[config.mk]
export PLATFORM = ihp-sg13g2
export DESIGN_NAME = traffic_phase_scheduler_flat
export DESIGN_NICKNAME = d
export VERILOG_FILES = /design/src/rtl/traffic_phase_scheduler_pkg.sv /design/src/rtl/traffic_phase_scheduler_if.sv /design/src/rtl/traffic_phase_scheduler_phase_timer.sv /design/src/rtl/traffic_phase_scheduler.sv /design/src/flat_wrapper.sv
export SDC_FILE = /design/constraint.sdc
export NUM_CORES = 1
export LEC_CHECK = 0
export BUFFER_PORTS_ARGS = -buffer_cell sg13g2_buf_4
export CORE_UTILIZATION = 55
export DETAILED_ROUTE_END_ITERATION = 10
export GPL_TIMING_DRIVEN = 1
export PLACE_DENSITY = 0.8
export SLEW_MARGIN = 20
export SYNTH_ARGS = -nofsm -noshare
export SYNTH_HDL_FRONTEND = slang
export SYNTH_SLANG_ARGS = --single-unit
[constraint.sdc]
create_clock -name clk -period 2.33 [get_ports clk]
set_input_delay 0.233 -clock clk [delete_from_list [all_inputs] [get_ports clk]]
set_output_delay 0.233 -clock clk [all_outputs]
set_load 0.005 [all_outputs]
[src/rtl/traffic_phase_scheduler_pkg.sv]
// Shared types for the traffic phase scheduler: FSM state encoding, phase
// (owner) encoding, lamp vector width and small combinational helpers.
// Optional feature macro used by this slice: EMERGENCY_PREEMPT_EN.
package traffic_pkg;

  typedef enum logic [1:0] {
    ST_ALL_RED = 2'd0,
    ST_GREEN   = 2'd1,
    ST_YELLOW  = 2'd2,
    ST_WALK    = 2'd3
  } state_e;

  localparam logic [1:0] PH_ROAD1 = 2'd0;
  localparam logic [1:0] PH_ROAD2 = 2'd1;
  localparam logic [1:0] PH_ROAD3 = 2'd2;
  localparam logic [1:0] PH_PED   = 2'd3;

  localparam int LAMP_W = 3;

  typedef struct packed {
    logic [LAMP_W-1:0] green;
    logic [LAMP_W-1:0] yellow;
    logic [LAMP_W-1:0] red;
    logic              walk;
    logic              dont_walk;
  } lamps_t;

  // One-hot mask of a phase owner over the four request lines.
  function automatic logic [3:0] ph_onehot(input logic [1:0] ph);
    return 4'b0001 << ph;
  endfunction

  // Round-robin pick over pend starting at (ph+1) mod 4; the owner itself is
  // searched last. Result is {found, index}.
  function automatic logic [2:0] rr_pick(input logic [3:0] pend, input logic [1:0] ph);
    logic [2:0] res;
    logic [1:0] idx;
    res = 3'b000;
    for (int k = 4; k >= 1; k--) begin
      idx = ph + 2'(k);
      if (pend[idx]) begin
        res = {1'b1, idx};
      end else begin
        res = res;
      end
    end
    return res;
  endfunction

  // Lamp pattern for a given state/owner; anything that is not a valid
  // green/yellow/walk owner falls back to all-red, dont_walk.
  function automatic lamps_t lamps_for(input state_e st, input logic [1:0] ph);
    lamps_t            l;
    logic [3:0]        oh;
    oh          = ph_onehot(ph);
    l.green     = {LAMP_W{1'b0}};
    l.yellow    = {LAMP_W{1'b0}};
    l.red       = {LAMP_W{1'b1}};
    l.walk      = 1'b0;
    l.dont_walk = 1'b1;
    case (st)
      ST_GREEN: begin
        l.green = oh[LAMP_W-1:0];
        l.red   = ~oh[LAMP_W-1:0];
      end
      ST_YELLOW: begin
        l.yellow = oh[LAMP_W-1:0];
        l.red    = ~oh[LAMP_W-1:0];
      end
      ST_WALK: begin
        l.walk      = 1'b1;
        l.dont_walk = 1'b0;
      end
      default: begin
        l.walk      = 1'b0;
      end
    endcase
    return l;
  endfunction

endpackage

[src/rtl/traffic_phase_scheduler_if.sv]
// Bus between the traffic phase scheduler and its environment: timebase,
// requests, acks, lamps and status. The emergency pair exists only when
// EMERGENCY_PREEMPT_EN is defined.
interface traffic_phase_scheduler_if;
  import traffic_pkg::*;

  logic              tick;
  logic [3:0]        req;
  logic [3:0]        ack;
  logic [LAMP_W-1:0] green;
  logic [LAMP_W-1:0] yellow;
  logic [LAMP_W-1:0] red;
  logic              walk;
  logic              dont_walk;
  logic [1:0]        phase;
  logic [1:0]        state_o;
`ifdef EMERGENCY_PREEMPT_EN
  logic              emg_req;
  logic [1:0]        emg_road;
`endif

  modport master (
`ifdef EMERGENCY_PREEMPT_EN
    output emg_req, output emg_road,
`endif
    output tick, output req,
    input  ack, input green, input yellow, input red,
    input  walk, input dont_walk, input phase, input state_o
  );

  modport slave (
`ifdef EMERGENCY_PREEMPT_EN
    input  emg_req, input emg_road,
`endif
    input  tick, input req,
    output ack, output green, output yellow, output red,
    output walk, output dont_walk, output phase, output state_o
  );

endinterface

[src/rtl/traffic_phase_scheduler_phase_timer.sv]
// Phase timer: counts ticks since the last clear and holds at LIMIT.
module phase_timer #(
  parameter int LIMIT = 15
) (
  input  logic       clk,
  input  logic       rst,
  input  logic       i_tick,
  input  logic       i_clr,
  output logic [3:0] o_count
);

  logic [3:0] r_count;

  // Clear dominates; otherwise advance on tick until the limit is reached.
  always_ff @(posedge clk) begin
    if (!rst) begin
      r_count <= 4'd0;
    end else if (i_clr) begin
      r_count <= 4'd0;
    end else if (i_tick && (r_count < 4'(LIMIT))) begin
      r_count <= r_count + 4'd1;
    end else begin
      r_count <= r_count;
    end
  end

  assign o_count = r_count;

endmodule

[src/rtl/traffic_phase_scheduler.sv]
// Traffic phase scheduler: three roads plus a pedestrian phase served
// round-robin, with minimum/maximum green, yellow and walk intervals.
// Optional emergency preemption is compiled in with EMERGENCY_PREEMPT_EN.
module traffic_phase_scheduler
  import traffic_pkg::*;
#(
  parameter int GREEN_MIN = 4,
  parameter int GREEN_MAX = 12,
  parameter int YELLOW_T  = 3,
  parameter int WALK_T    = 6
) (
  input  logic                      clk,
  input  logic                      rst,
  traffic_phase_scheduler_if.slave  bus
);

  state_e     r_state;
  logic [1:0] r_phase;
  logic [3:0] r_pend;
  logic [3:0] r_ack;
  lamps_t     r_lamps;

  state_e     w_next_state;
  logic [1:0] w_next_phase;
  logic [3:0] w_grant;
  logic [3:0] w_count;
  logic [4:0] w_t_inc;
  logic [2:0] w_pick;
  logic       w_rival;
  logic       w_state_chg;

  phase_timer #(.LIMIT(GREEN_MAX)) u_timer (
    .clk     (clk),
    .rst     (rst),
    .i_tick  (bus.tick),
    .i_clr   (w_state_chg),
    .o_count (w_count)
  );

  // Next state, next owner and grant mask; w_t_inc is the tick count
  // including the current tick, so an interval of N ends on its N-th tick.
  always_comb begin
    w_next_state = r_state;
    w_next_phase = r_phase;
    w_grant      = 4'b0000;
    w_pick       = rr_pick(r_pend, r_phase);
    w_t_inc      = {1'b0, w_count} + 5'd1;
    w_rival      = |(r_pend & ~ph_onehot(r_phase));
    case (r_state)
      ST_ALL_RED: begin
        if (!bus.tick) begin
          w_next_state = ST_ALL_RED;
        end
`ifdef EMERGENCY_PREEMPT_EN
        else if (bus.emg_req) begin
          w_next_state = ST_GREEN;
          w_next_phase = bus.emg_road;
          w_grant      = r_pend & ph_onehot(bus.emg_road);
        end
`endif
        else if (w_pick[2]) begin
          w_next_phase = w_pick[1:0];
          w_grant      = ph_onehot(w_pick[1:0]);
          w_next_state = (w_pick[1:0] == PH_PED) ? ST_WALK : ST_GREEN;
        end else begin
          // Nothing pending: rotate to the next road, pedestrian wraps to road 1.
          w_next_state = ST_GREEN;
          w_next_phase = ((r_phase == PH_ROAD3) || (r_phase == PH_PED)) ? PH_ROAD1 : (r_phase + 2'd1);
        end
      end
      ST_GREEN: begin
        if (!bus.tick) begin
          w_next_state = ST_GREEN;
        end
`ifdef EMERGENCY_PREEMPT_EN
        else if (bus.emg_req) begin
          w_next_state = (r_phase != bus.emg_road) ? ST_YELLOW : ST_GREEN;
        end
`endif
        else if (w_rival && ((w_t_inc >= 5'(GREEN_MIN)) || (w_count == 4'(GREEN_MAX)))) begin
          w_next_state = ST_YELLOW;
        end else begin
          w_next_state = ST_GREEN;
        end
      end
      ST_YELLOW: begin
        if (bus.tick && (w_t_inc >= 5'(YELLOW_T))) begin
          w_next_state = ST_ALL_RED;
        end else begin
          w_next_state = ST_YELLOW;
        end
      end
      ST_WALK: begin
        if (!bus.tick) begin
          w_next_state = ST_WALK;
        end
`ifdef EMERGENCY_PREEMPT_EN
        else if (bus.emg_req) begin
          w_next_state = ST_ALL_RED;
        end
`endif
        else if (w_t_inc >= 5'(WALK_T)) begin
          w_next_state = ST_ALL_RED;
        end else begin
          w_next_state = ST_WALK;
        end
      end
      default: begin
        w_next_state = ST_ALL_RED;
      end
    endcase
    w_state_chg = (w_next_state != r_state);
  end

  // FSM state, owner, pending latch, ack pulse and lamps, all registered
  // together so lamps change in the same cycle as the state. A pending bit
  // is cleared in the cycle its ack is visible, overriding a same-cycle req.
  always_ff @(posedge clk) begin
    if (!rst) begin
      r_state <= ST_ALL_RED;
      r_phase <= PH_PED;
      r_pend  <= 4'b0000;
      r_ack   <= 4'b0000;
      r_lamps <= lamps_for(ST_ALL_RED, PH_PED);
    end else begin
      r_state <= w_next_state;
      r_phase <= w_next_phase;
      r_pend  <= (r_pend | bus.req) & ~r_ack;
      r_ack   <= w_grant;
      r_lamps <= lamps_for(w_next_state, w_next_phase);
    end
  end

  assign bus.ack       = r_ack;
  assign bus.green     = r_lamps.green;
  assign bus.yellow    = r_lamps.yellow;
  assign bus.red       = r_lamps.red;
  assign bus.walk      = r_lamps.walk;
  assign bus.dont_walk = r_lamps.dont_walk;
  assign bus.phase     = r_phase;
  assign bus.state_o   = r_state;

endmodule

[src/flat_wrapper.sv]
// flat-port wrapper written by rule: the top's interface ports become plain ports
module traffic_phase_scheduler_flat import traffic_pkg::*;
#(
  parameter int GREEN_MIN = 4,
  parameter int GREEN_MAX = 12,
  parameter int YELLOW_T  = 3,
  parameter int WALK_T    = 6
)
  (clk, rst, bus_tick, bus_req, bus_ack, bus_green, bus_yellow, bus_red, bus_walk, bus_dont_walk, bus_phase, bus_state_o);
  traffic_phase_scheduler_if bus_i ();
  input  logic clk;
  input  logic rst;
  input wire logic [$bits(bus_i.tick)-1:0] bus_tick;
  input wire logic [$bits(bus_i.req)-1:0] bus_req;
  output wire logic [$bits(bus_i.ack)-1:0] bus_ack;
  output wire logic [$bits(bus_i.green)-1:0] bus_green;
  output wire logic [$bits(bus_i.yellow)-1:0] bus_yellow;
  output wire logic [$bits(bus_i.red)-1:0] bus_red;
  output wire logic [$bits(bus_i.walk)-1:0] bus_walk;
  output wire logic [$bits(bus_i.dont_walk)-1:0] bus_dont_walk;
  output wire logic [$bits(bus_i.phase)-1:0] bus_phase;
  output wire logic [$bits(bus_i.state_o)-1:0] bus_state_o;
  assign bus_i.tick = bus_tick;
  assign bus_i.req = bus_req;
  assign bus_ack = bus_i.ack;
  assign bus_green = bus_i.green;
  assign bus_yellow = bus_i.yellow;
  assign bus_red = bus_i.red;
  assign bus_walk = bus_i.walk;
  assign bus_dont_walk = bus_i.dont_walk;
  assign bus_phase = bus_i.phase;
  assign bus_state_o = bus_i.state_o;
  traffic_phase_scheduler #(.GREEN_MIN(GREEN_MIN), .GREEN_MAX(GREEN_MAX), .YELLOW_T(YELLOW_T), .WALK_T(WALK_T)) u_core (.clk(clk), .rst(rst), .bus(bus_i));
endmodule
==> impl_metrics.ini, run 1 <==
[global_routing]
grt_antenna_before_repair = 0
grt_pass1_wl_mm = 7.250
grt_usage_pct = 6.127
grt_max_degree = 9
grt_pass1_vias = 1254
grt.overflow.total = 0

[setup_path]
end_kind = flop
rrSetupSlack_ns = 0.74
timing.rr.end = u_core.bus.green[1]
critPathMaxFanout = 6
r2r_start = u_core.bus.phase[1]
worst_ep_arrival_time_ns = 1.67
start_kind = flop
path_class = reg -> reg
reg2reg_depth = 7
crit_required_ns = 2.41

[sta]
period_share_pct = 68.24
setup_tns_ns = 0
finalSetupViolCount = 0
min_period_ns = 1.590
fin_worst_skew_ns = 0.004477
fmax_ghz = 0.6290
drv_fanout = 0
rsz0062_at_grt = no
hold_viol = 0
worstMarginPinSlew_ns = 0.3387
slew_violations = 0
slew_headroom_pct = 86.49
setup_ws_ns = 0.7401

[layout]
seq_area_um2 = 1323
area_delta_synth_final_pct = 22.39
fin_area_um2 = 3104
fill_cells = 202
fin_nets = 221
multi_input_area_um2 = 1080
num_antenna_cells = 0
drive_gt1_share_pct = 15.02

[synth]
syn_avg_cell_area_um2 = 16.47
ys_ff_latch = 27
seq_area_frac_synth_pct = 52.15
yosysTopAreaCellShare_pct = 52.15
ys.flop_type = dfrbpq_1
syn_area_um2 = 2537
syn_inst = 154
yosys_warnings = 1
synth_area_leaders = dfrbpq_1, nor2_1, nor3_1, o21ai_1, a21oi_1
synth_top_area_cell = dfrbpq_1
synth_common_cells = dfrbpq_1, nor2_1, nor3_1, o21ai_1, a21oi_1
ys_types = 30
synth.most_common_cell = dfrbpq_1

[pwr]
p_per_area_nw_per_um2 = 314.8
p_leak_nw = 94.81
ir_drop_uv = 2379

[floorplanning]
die_h_um = 102.9
core_um2 = 4318
tap_cells = 0
dieArea_um2 = 10590
ios = 26
dieWidth_um = 102.9
std_cell_rows = 17
start_util_pct = 58.74

[hold_path]
holdPathEnd = u_core.bus.state_o[0]
holdPathStages = 3
hold_path_class = in -> reg
min_from = rst

[placed_design]
dpl-instance-area_um2 = 3054
io_buffers = 25
gp_congestion = 0.4753
pre_cts_slack_ns = 0.7744
place_hpwl_mm = 3.334

[cts]
cts_hold_buf = 0
post-cts-setup-buffers = 0
htree_levels = 2
cts_tree = done
cts_root_buf = buf_2
clk-insertion-delay-late_ns = 0.20
cts_resized = 0
clock-sinks = 27
ctsLongestPathBuffers = 2
cts_buffers = 5
clk_pin_slew_ns = 0.07

[drt]
wl_per_cell_um = 19.63
vias = 1215
drtIter0Drc = 59
drt-metal2-wl_mm = 2.310
routed-wl-metal3_mm = 1.795
dr.pass1.iters = 4
drtAntennaViolNets = 0
routed_wl_mm = 4.181
drc = 0
via_per_inst = 5.704
metal4_length_um = 74

[status]
status = finished clean

[job]
drv_cap = 0
[metal layers]
metal   part of all wire [%]  global-route usage [%]  up-vias
Metal1                     -                       -      648
Metal2                    55                   16.37      550
Metal3                    43                   9.106       17
Metal4                   1.8                       0        0
Metal5                     0                       0        -
[logic make-up (layout without fill, tap and decap cells)]
logic type             Yosys count  in the layout  share of synthesized area [%]
AND/OR/NAND/NOR                 75             75                          26.40
AO/OA/AOI/OAI                   34             34                          13.51
flip-flops                      27             27                          52.15
buffers and inverters           13             46                          5.008
XOR/XNOR                         2              2                          1.145
multiplexers                     2              2                          1.502
other                            1             27                         0.2861
[area by class of cell]
class / instances / area share (%)
clock buffer: 5 / 1.461
clock inverter: 1 / 0.1753
inverter: 9 / 1.578
multi-input combinational: 113 / 34.77
sequential: 27 / 42.61
tie: 27 / 6.312
timing repair buffer: 31 / 13.09
[through the flow]
| stage | hold slack, ns | total power [mW] | cells | util, % |
|---|---|---|---|---|
| 2_1_floorplan | 0.2435 | 0.7988 | 180 | - |
| 4_1_cts | 0.1712 | 0.9827 | 213 | 71.89 |
| 3_3_place_gp | 0.2455 | 0.8499 | 207 | 70.71 |
| 6_report | 0.1898 | 0.9771 | 213 | 71.89 |
| 3_5_place_dp | 0.2465 | 0.8539 | 207 | 70.71 |
| 5_1_grt | 0.1669 | 1.024 | 213 | 71.89 |
[cell usage in the layout, fill, tap and decap left out, drive strengths merged, types with 2 or more instances in the layout]
cell	Yosys	layout
nand2	8	8
or2	2	2
and2	5	5
nor2b	6	6
tiehi	1	27
nand4	3	3
buf	4	36
nand3	6	6
nor2	19	19
mux2	2	2
o21ai	12	12
a21oi	11	11
dfrbpq	27	27
nor3	12	12
or4	2	2
inv	9	10
a22oi	5	5
a21o	4	4
a221oi	2	2
nand2b	7	7
[power by group]
group	switching [mW]	total (mW)	internal, mW
Clock	0.0886	0.133	0.0445
Combinational	0.0960	0.177	0.0809
Sequential	0.0166	0.667	0.650
Total	0.201	0.977	0.776
[worst max-delay path by stage]
stage	depth (start not counted)	to	start	slack (ns)
global route	7	u_core.bus.green[0]	u_core.bus.phase[1]	0.56
CTS	7	u_core.u_timer.o_count[1]	u_core.bus.phase[1]	0.73
detailed placement	7	u_core.u_timer.o_count[1]	u_core.bus.phase[1]	0.77
global placement	7	u_core.bus.green[0]	u_core.bus.phase[1]	0.81
finish	7	u_core.bus.green[1]	u_core.bus.phase[1]	0.74
floorplan	6	u_core.bus.green[0]	u_core.bus.phase[1]	1.08
[worst max-delay path, stage by stage (launching register included)]
cell and delay (ns):
dfrbpq_1 0.23, buf_1 0.15, mux2_2 0.20, or4_1 0.18, and3_1 0.13, o21ai_1 0.24, nand4_1 0.25, nor2b_1 0.09
[sequential cells by signal, summed over array words and instances, names as in the netlist]
signal and cells:
u_core.bus.state_o 2, u_core.bus.red 3, u_core.u_timer.o_count 4, u_core.bus.walk 1, u_core.bus.phase 2, u_core.r_pend 4, u_core.bus.dont_walk 1, u_core.bus.green 3
u_core.bus.ack 4, u_core.bus.yellow 3
No activity file was read; power rests on OpenSTA's default activity.
==> inputs of run 2 (changes only) <==
- clock period: 2.33 -> 1.59 ns (I/O delays scaled with it)
==> impl_metrics.ini, run 2 (synthesis gave the netlist of run 1 again) <==
[placed_design]
place_hpwl_mm = 3.486
gp_congestion = 0.4761
io_buffers = 25

[sta]
hold-worst-slack_ns = 0.1246
setup_tns_ns = 0
drv_fanout = 0
period_share_pct = 90.86
rsz0062_at_grt = no
slew_violations = 0
fin_worst_skew_ns = 0.006274
slew_headroom_pct = 85.97
hold_viol = 0
worstMarginPinSlew_ns = 0.3519
finalSetupViolCount = 0
min_period_ns = 1.445
fmax_ghz = 0.6922

[layout]
fill_cells = 204
multi_input_area_um2 = 1080
drive_gt1_share_pct = 15.53
fin_nets = 227
num_antenna_cells = 0
seq_area_um2 = 1323
layout_common_cells = dfrbpq_1, tiehi, buf_4, nor2_1
area_delta_synth_final_pct = 24.46

[drt]
wl_per_cell_um = 20.57
routed_wl_mm = 4.505
drtIter0Drc = 110
dr.pass1.iters = 6
drc = 0
via_per_inst = 5.667
vias = 1241
drtAntennaViolNets = 0

[pwr]
power_frac_comb_pct = 18.8
power.internal_mw = 1.149
p_sw_share_pct = 20.65
p_per_area_nw_per_um2 = 458.7
ir_drop_uv = 2936
switchingPower_mw = 0.2991
finalPower_mw = 1.448
p_leak_nw = 90.60
p_clk_share_pct = 13.1
seq_power_share_pct = 68.0

[setup_path]
crit_required_ns = 1.69
path_cells = buf_1 > nand2_1 > a21o_1 > a221oi_1 > o21ai_1 > o21ai_1 > buf_2 > nor2_1
end_kind = flop
path_class = reg -> reg
worst_ep_arrival_time_ns = 1.54
path_delay_family = compound AO/OA/AOI/OAI gates
crit_buf_inv = 2
path_common_cell = o21ai_1
reg2reg_depth = 8
r2r_start = u_core.bus.phase[1]
critPathMaxStageDelay_ns = 0.28
critPathMaxFanout = 8
timing.rr.end = u_core.u_timer.o_count[0]
start_kind = flop
rrSetupSlack_ns = 0.15
slowest_stage = dfrbpq_1

[global_routing]
grt_antenna_before_repair = 0
grt_max_degree = 9
grt.overflow.total = 0
grt_pass1_vias = 1243
grt_pass1_wl_mm = 7.286
grt_usage_pct = 6.186

[floorplanning]
std_cell_rows = 17
die_h_um = 102.9
tap_cells = 0
ios = 26
dieArea_um2 = 10590
start_util_pct = 58.74
dieWidth_um = 102.9
core_um2 = 4318

[cts]
cts_buffers = 5
clk-insertion-delay-late_ns = 0.20
cts_root_buf = buf_2
cts_resized = 0
cts_tree = done
ctsLongestPathBuffers = 2
clk_pin_slew_ns = 0.07
clock-sinks = 27
htree_levels = 2

[hold_path]
holdPathStages = 3
hold_path_class = in -> reg
holdPathEnd = u_core.bus.state_o[0]
min_from = rst

[job]
drv_cap = 0

[status]
status = finished clean
[run 2: worst max-delay path by stage]
stage / startpoint / end / cells after the start
5_1_grt: u_core.bus.phase[1] / u_core.u_timer.o_count[0] / 8
2_1_floorplan: u_core.bus.phase[1] / u_core.bus.green[0] / 6
6_report: u_core.bus.phase[1] / u_core.u_timer.o_count[0] / 8
3_5_place_dp: u_core.bus.phase[1] / u_core.u_timer.o_count[0] / 7
4_1_cts: u_core.bus.phase[1] / u_core.u_timer.o_count[0] / 7
3_3_place_gp: u_core.bus.phase[1] / u_core.u_timer.o_count[0] / 7
[run 2: metal layers]
| layer | vias up | wire, um | GRT usage (%) |
|---|---|---|---|
| Metal1 | 660 | - | - |
| Metal2 | 545 | 2501 | 16.42 |
| Metal3 | 36 | 1827 | 9.277 |
| Metal4 | 0 | 176 | 0 |
| Metal5 | - | 0 | 0 |
[run 2: final cells by class]
cell class,count,area share [%]
Timing Repair Buffer,37,14.54
Tie cell,27,6.207
Inverter,9,1.552
Sequential cell,27,41.90
Clock inverter,1,0.1724
Multi-Input combinational cell,113,34.20
Clock buffer,5,1.437
[run 2: worst reg2reg max path, delay by kind of cell, from the launching register on]
family	cells	stage delay, ns
AO/OA/AOI/OAI	4	0.63
buffers and inverters	2	0.30
AND/OR/NAND/NOR	2	0.14
flip-flops	1	0.28
[run 2: stage by stage]
| stage | util, % | instances | area (um2) | setup WS [ns] |
|---|---|---|---|---|
| after floorplan | - | 180 | 2725 | 0.3442 |
| after CTS | 72.23 | 215 | 3119 | 0.09014 |
| after global placement | 71.05 | 209 | 3068 | 0.1832 |
| after global routing | 73.11 | 219 | 3157 | 0.02399 |
| after detailed placement | 71.05 | 209 | 3068 | 0.1135 |
| final | 73.11 | 219 | 3157 | 0.1454 |
[run 2: power by group through the flow]
stage               clock network (mW)  logic [mW]  registers (mW)
global route                     0.227       0.303           0.985
CTS                              0.203       0.258           0.983
detailed placement                   0       0.256            1.00
floorplan                            0       0.176           0.994
finish                           0.190       0.273           0.985
global placement                     0       0.251            1.00
[run 2: timing repair]
action,in CTS,in global routing
setup buffers,0,4
setup endpoints to repair,0,6
hold buffers,0,0
endpoints found under the hold margin,0,0
==> inputs of run 3 (changes only) <==
- MAX_ROUTING_LAYER: unset -> Metal4
==> impl_metrics.ini, run 3 (synthesis gave the netlist of run 1 again) <==
[sta]
slew_headroom_pct = 87.52
rsz0062_at_grt = no
min_period_ns = 1.443
fin_worst_skew_ns = 0.007239
period_share_pct = 90.75
slew_violations = 0
finalSetupViolCount = 0
worstMarginPinSlew_ns = 0.3128
fmax_ghz = 0.6931
hold_viol = 0
setup_tns_ns = 0
drv_fanout = 0

[floorplanning]
std_cell_rows = 17
start_util_pct = 58.74
dieArea_um2 = 10590
dieWidth_um = 102.9
core_um2 = 4318
tap_cells = 0
die_h_um = 102.9
ios = 26

[cts]
cts_hold_buf = 0
ctsLongestPathBuffers = 2
cts_tree = done
htree_levels = 2
cts_root_buf = buf_2
clk_pin_slew_ns = 0.07
cts_buffers = 5
clk-insertion-delay-late_ns = 0.20
clock-sinks = 27

[setup_path]
path_cells = buf_1 > nand2_1 > a21o_1 > a221oi_1 > o21ai_1 > o21ai_1 > buf_2 > nor2_1
crit_required_ns = 1.69
worst_ep_arrival_time_ns = 1.54
path_common_cell = o21ai_1
critPathMaxStageDelay_ns = 0.27
start_kind = flop
path_class = reg -> reg
end_kind = flop
rrSetupSlack_ns = 0.15
slowest_stage = dfrbpq_1
critPathMaxFanout = 8

[global_routing]
grt_max_degree = 9
grt_antenna_before_repair = 0
grt_pass1_wl_mm = 7.286
grt.overflow.total = 0
grt_usage_pct = 8.627
grt_pass1_vias = 1250

[drt]
wl_per_cell_um = 20.07
routed_wl_mm = 4.396
metal4_length_um = 153
drt-metal2-wl_mm = 2.435
drtAntennaViolNets = 0
via_per_inst = 5.639
drc = 0
drtIter0Drc = 84
routed-wl-metal3_mm = 1.807
vias = 1235
dr.pass1.iters = 4

[layout]
num_antenna_cells = 0
drive_gt1_share_pct = 15.53
fill_cells = 202
fin_nets = 227
layoutNonFillerInstCount = 219
fin_area_um2 = 3157
layout_common_cells = dfrbpq_1, tiehi, buf_4, nor2_1
area_delta_synth_final_pct = 24.46

[hold_path]
hold_path_class = in -> reg

[placed_design]
io_buffers = 25
gp_congestion = 0.5875
dpl-instance-area_um2 = 3068
place_hpwl_mm = 3.486
dp_cells = 209

[pwr]
p_sw_share_pct = 20.54
switchingPower_mw = 0.2969
finalPower_mw = 1.446
p_leak_nw = 91.39
p_clk_share_pct = 13.2
power.internal_mw = 1.149
power_frac_comb_pct = 18.8
ir_drop_uv = 3371
seq_power_share_pct = 68.1
p_per_area_nw_per_um2 = 458.0

[job]
drv_cap = 0

[status]
status = finished clean
run 3: cell counts in the layout (fill, tap and decap cells not counted):
No cell type changed its count.
run 3: critical path: cells and delay by family (launching register included):
kind / cells / cell delay, ns
compound gates: 4 / 0.63
buf+inv: 2 / 0.30
flops: 1 / 0.27
simple gates: 2 / 0.14
run 3: worst paths after layout:
check                      start                         to  depth (start not counted)
min reg2reg    u_core.bus.ack[3]           u_core.r_pend[3]                          1
max reg2reg  u_core.bus.phase[1]  u_core.u_timer.o_count[0]                          8
min                          rst      u_core.bus.state_o[0]                          3
max          u_core.bus.phase[1]  u_core.u_timer.o_count[0]                          8
run 3: stage by stage:
step	utilization [%]	setup WS (ns)	hold slack, ns
global route	73.11	0.02412	0.09560
global placement	71.05	0.1832	0.2454
finish	73.11	0.1471	0.1216
detailed placement	71.05	0.1135	0.2490
floorplan	-	0.3442	0.2384
CTS	72.23	0.09014	0.1082
run 3: layout make-up:
| type | count | area (um2) | area share (%) |
|---|---|---|---|
| Timing Repair Buffer | 37 | 459.0 | 14.54 |
| Tie cell | 27 | 196.0 | 6.207 |
| Multi-Input combinational cell | 113 | 1080 | 34.20 |
| Inverter | 9 | 48.99 | 1.552 |
| Clock buffer | 5 | 45.36 | 1.437 |
| Sequential cell | 27 | 1323 | 41.90 |
| Clock inverter | 1 | 5.443 | 0.1724 |
run 3: per-layer routing:
layer / vias to the layer above / GRT usage [%] / share of wire, %
Metal1: 659 / - / -
Metal2: 532 / 16.51 / 55
Metal3: 44 / 9.175 / 41
Metal4: 0 / 0 / 3.5
Metal5: - / - / 0
run 3: power by group through the flow:
stage / sequential (mW) / combinational (mW) / clock (mW)
detailed placement: 1.00 / 0.256 / 0
finish: 0.984 / 0.271 / 0.190
global route: 0.985 / 0.301 / 0.226
global placement: 1.00 / 0.251 / 0
floorplan: 0.994 / 0.176 / 0
CTS: 0.983 / 0.258 / 0.203
run 3: timing repair:
action | in CTS | in global routing
gates resized for setup | 0 | 0
setup endpoints to repair | 0 | 7
setup buffers | 0 | 4
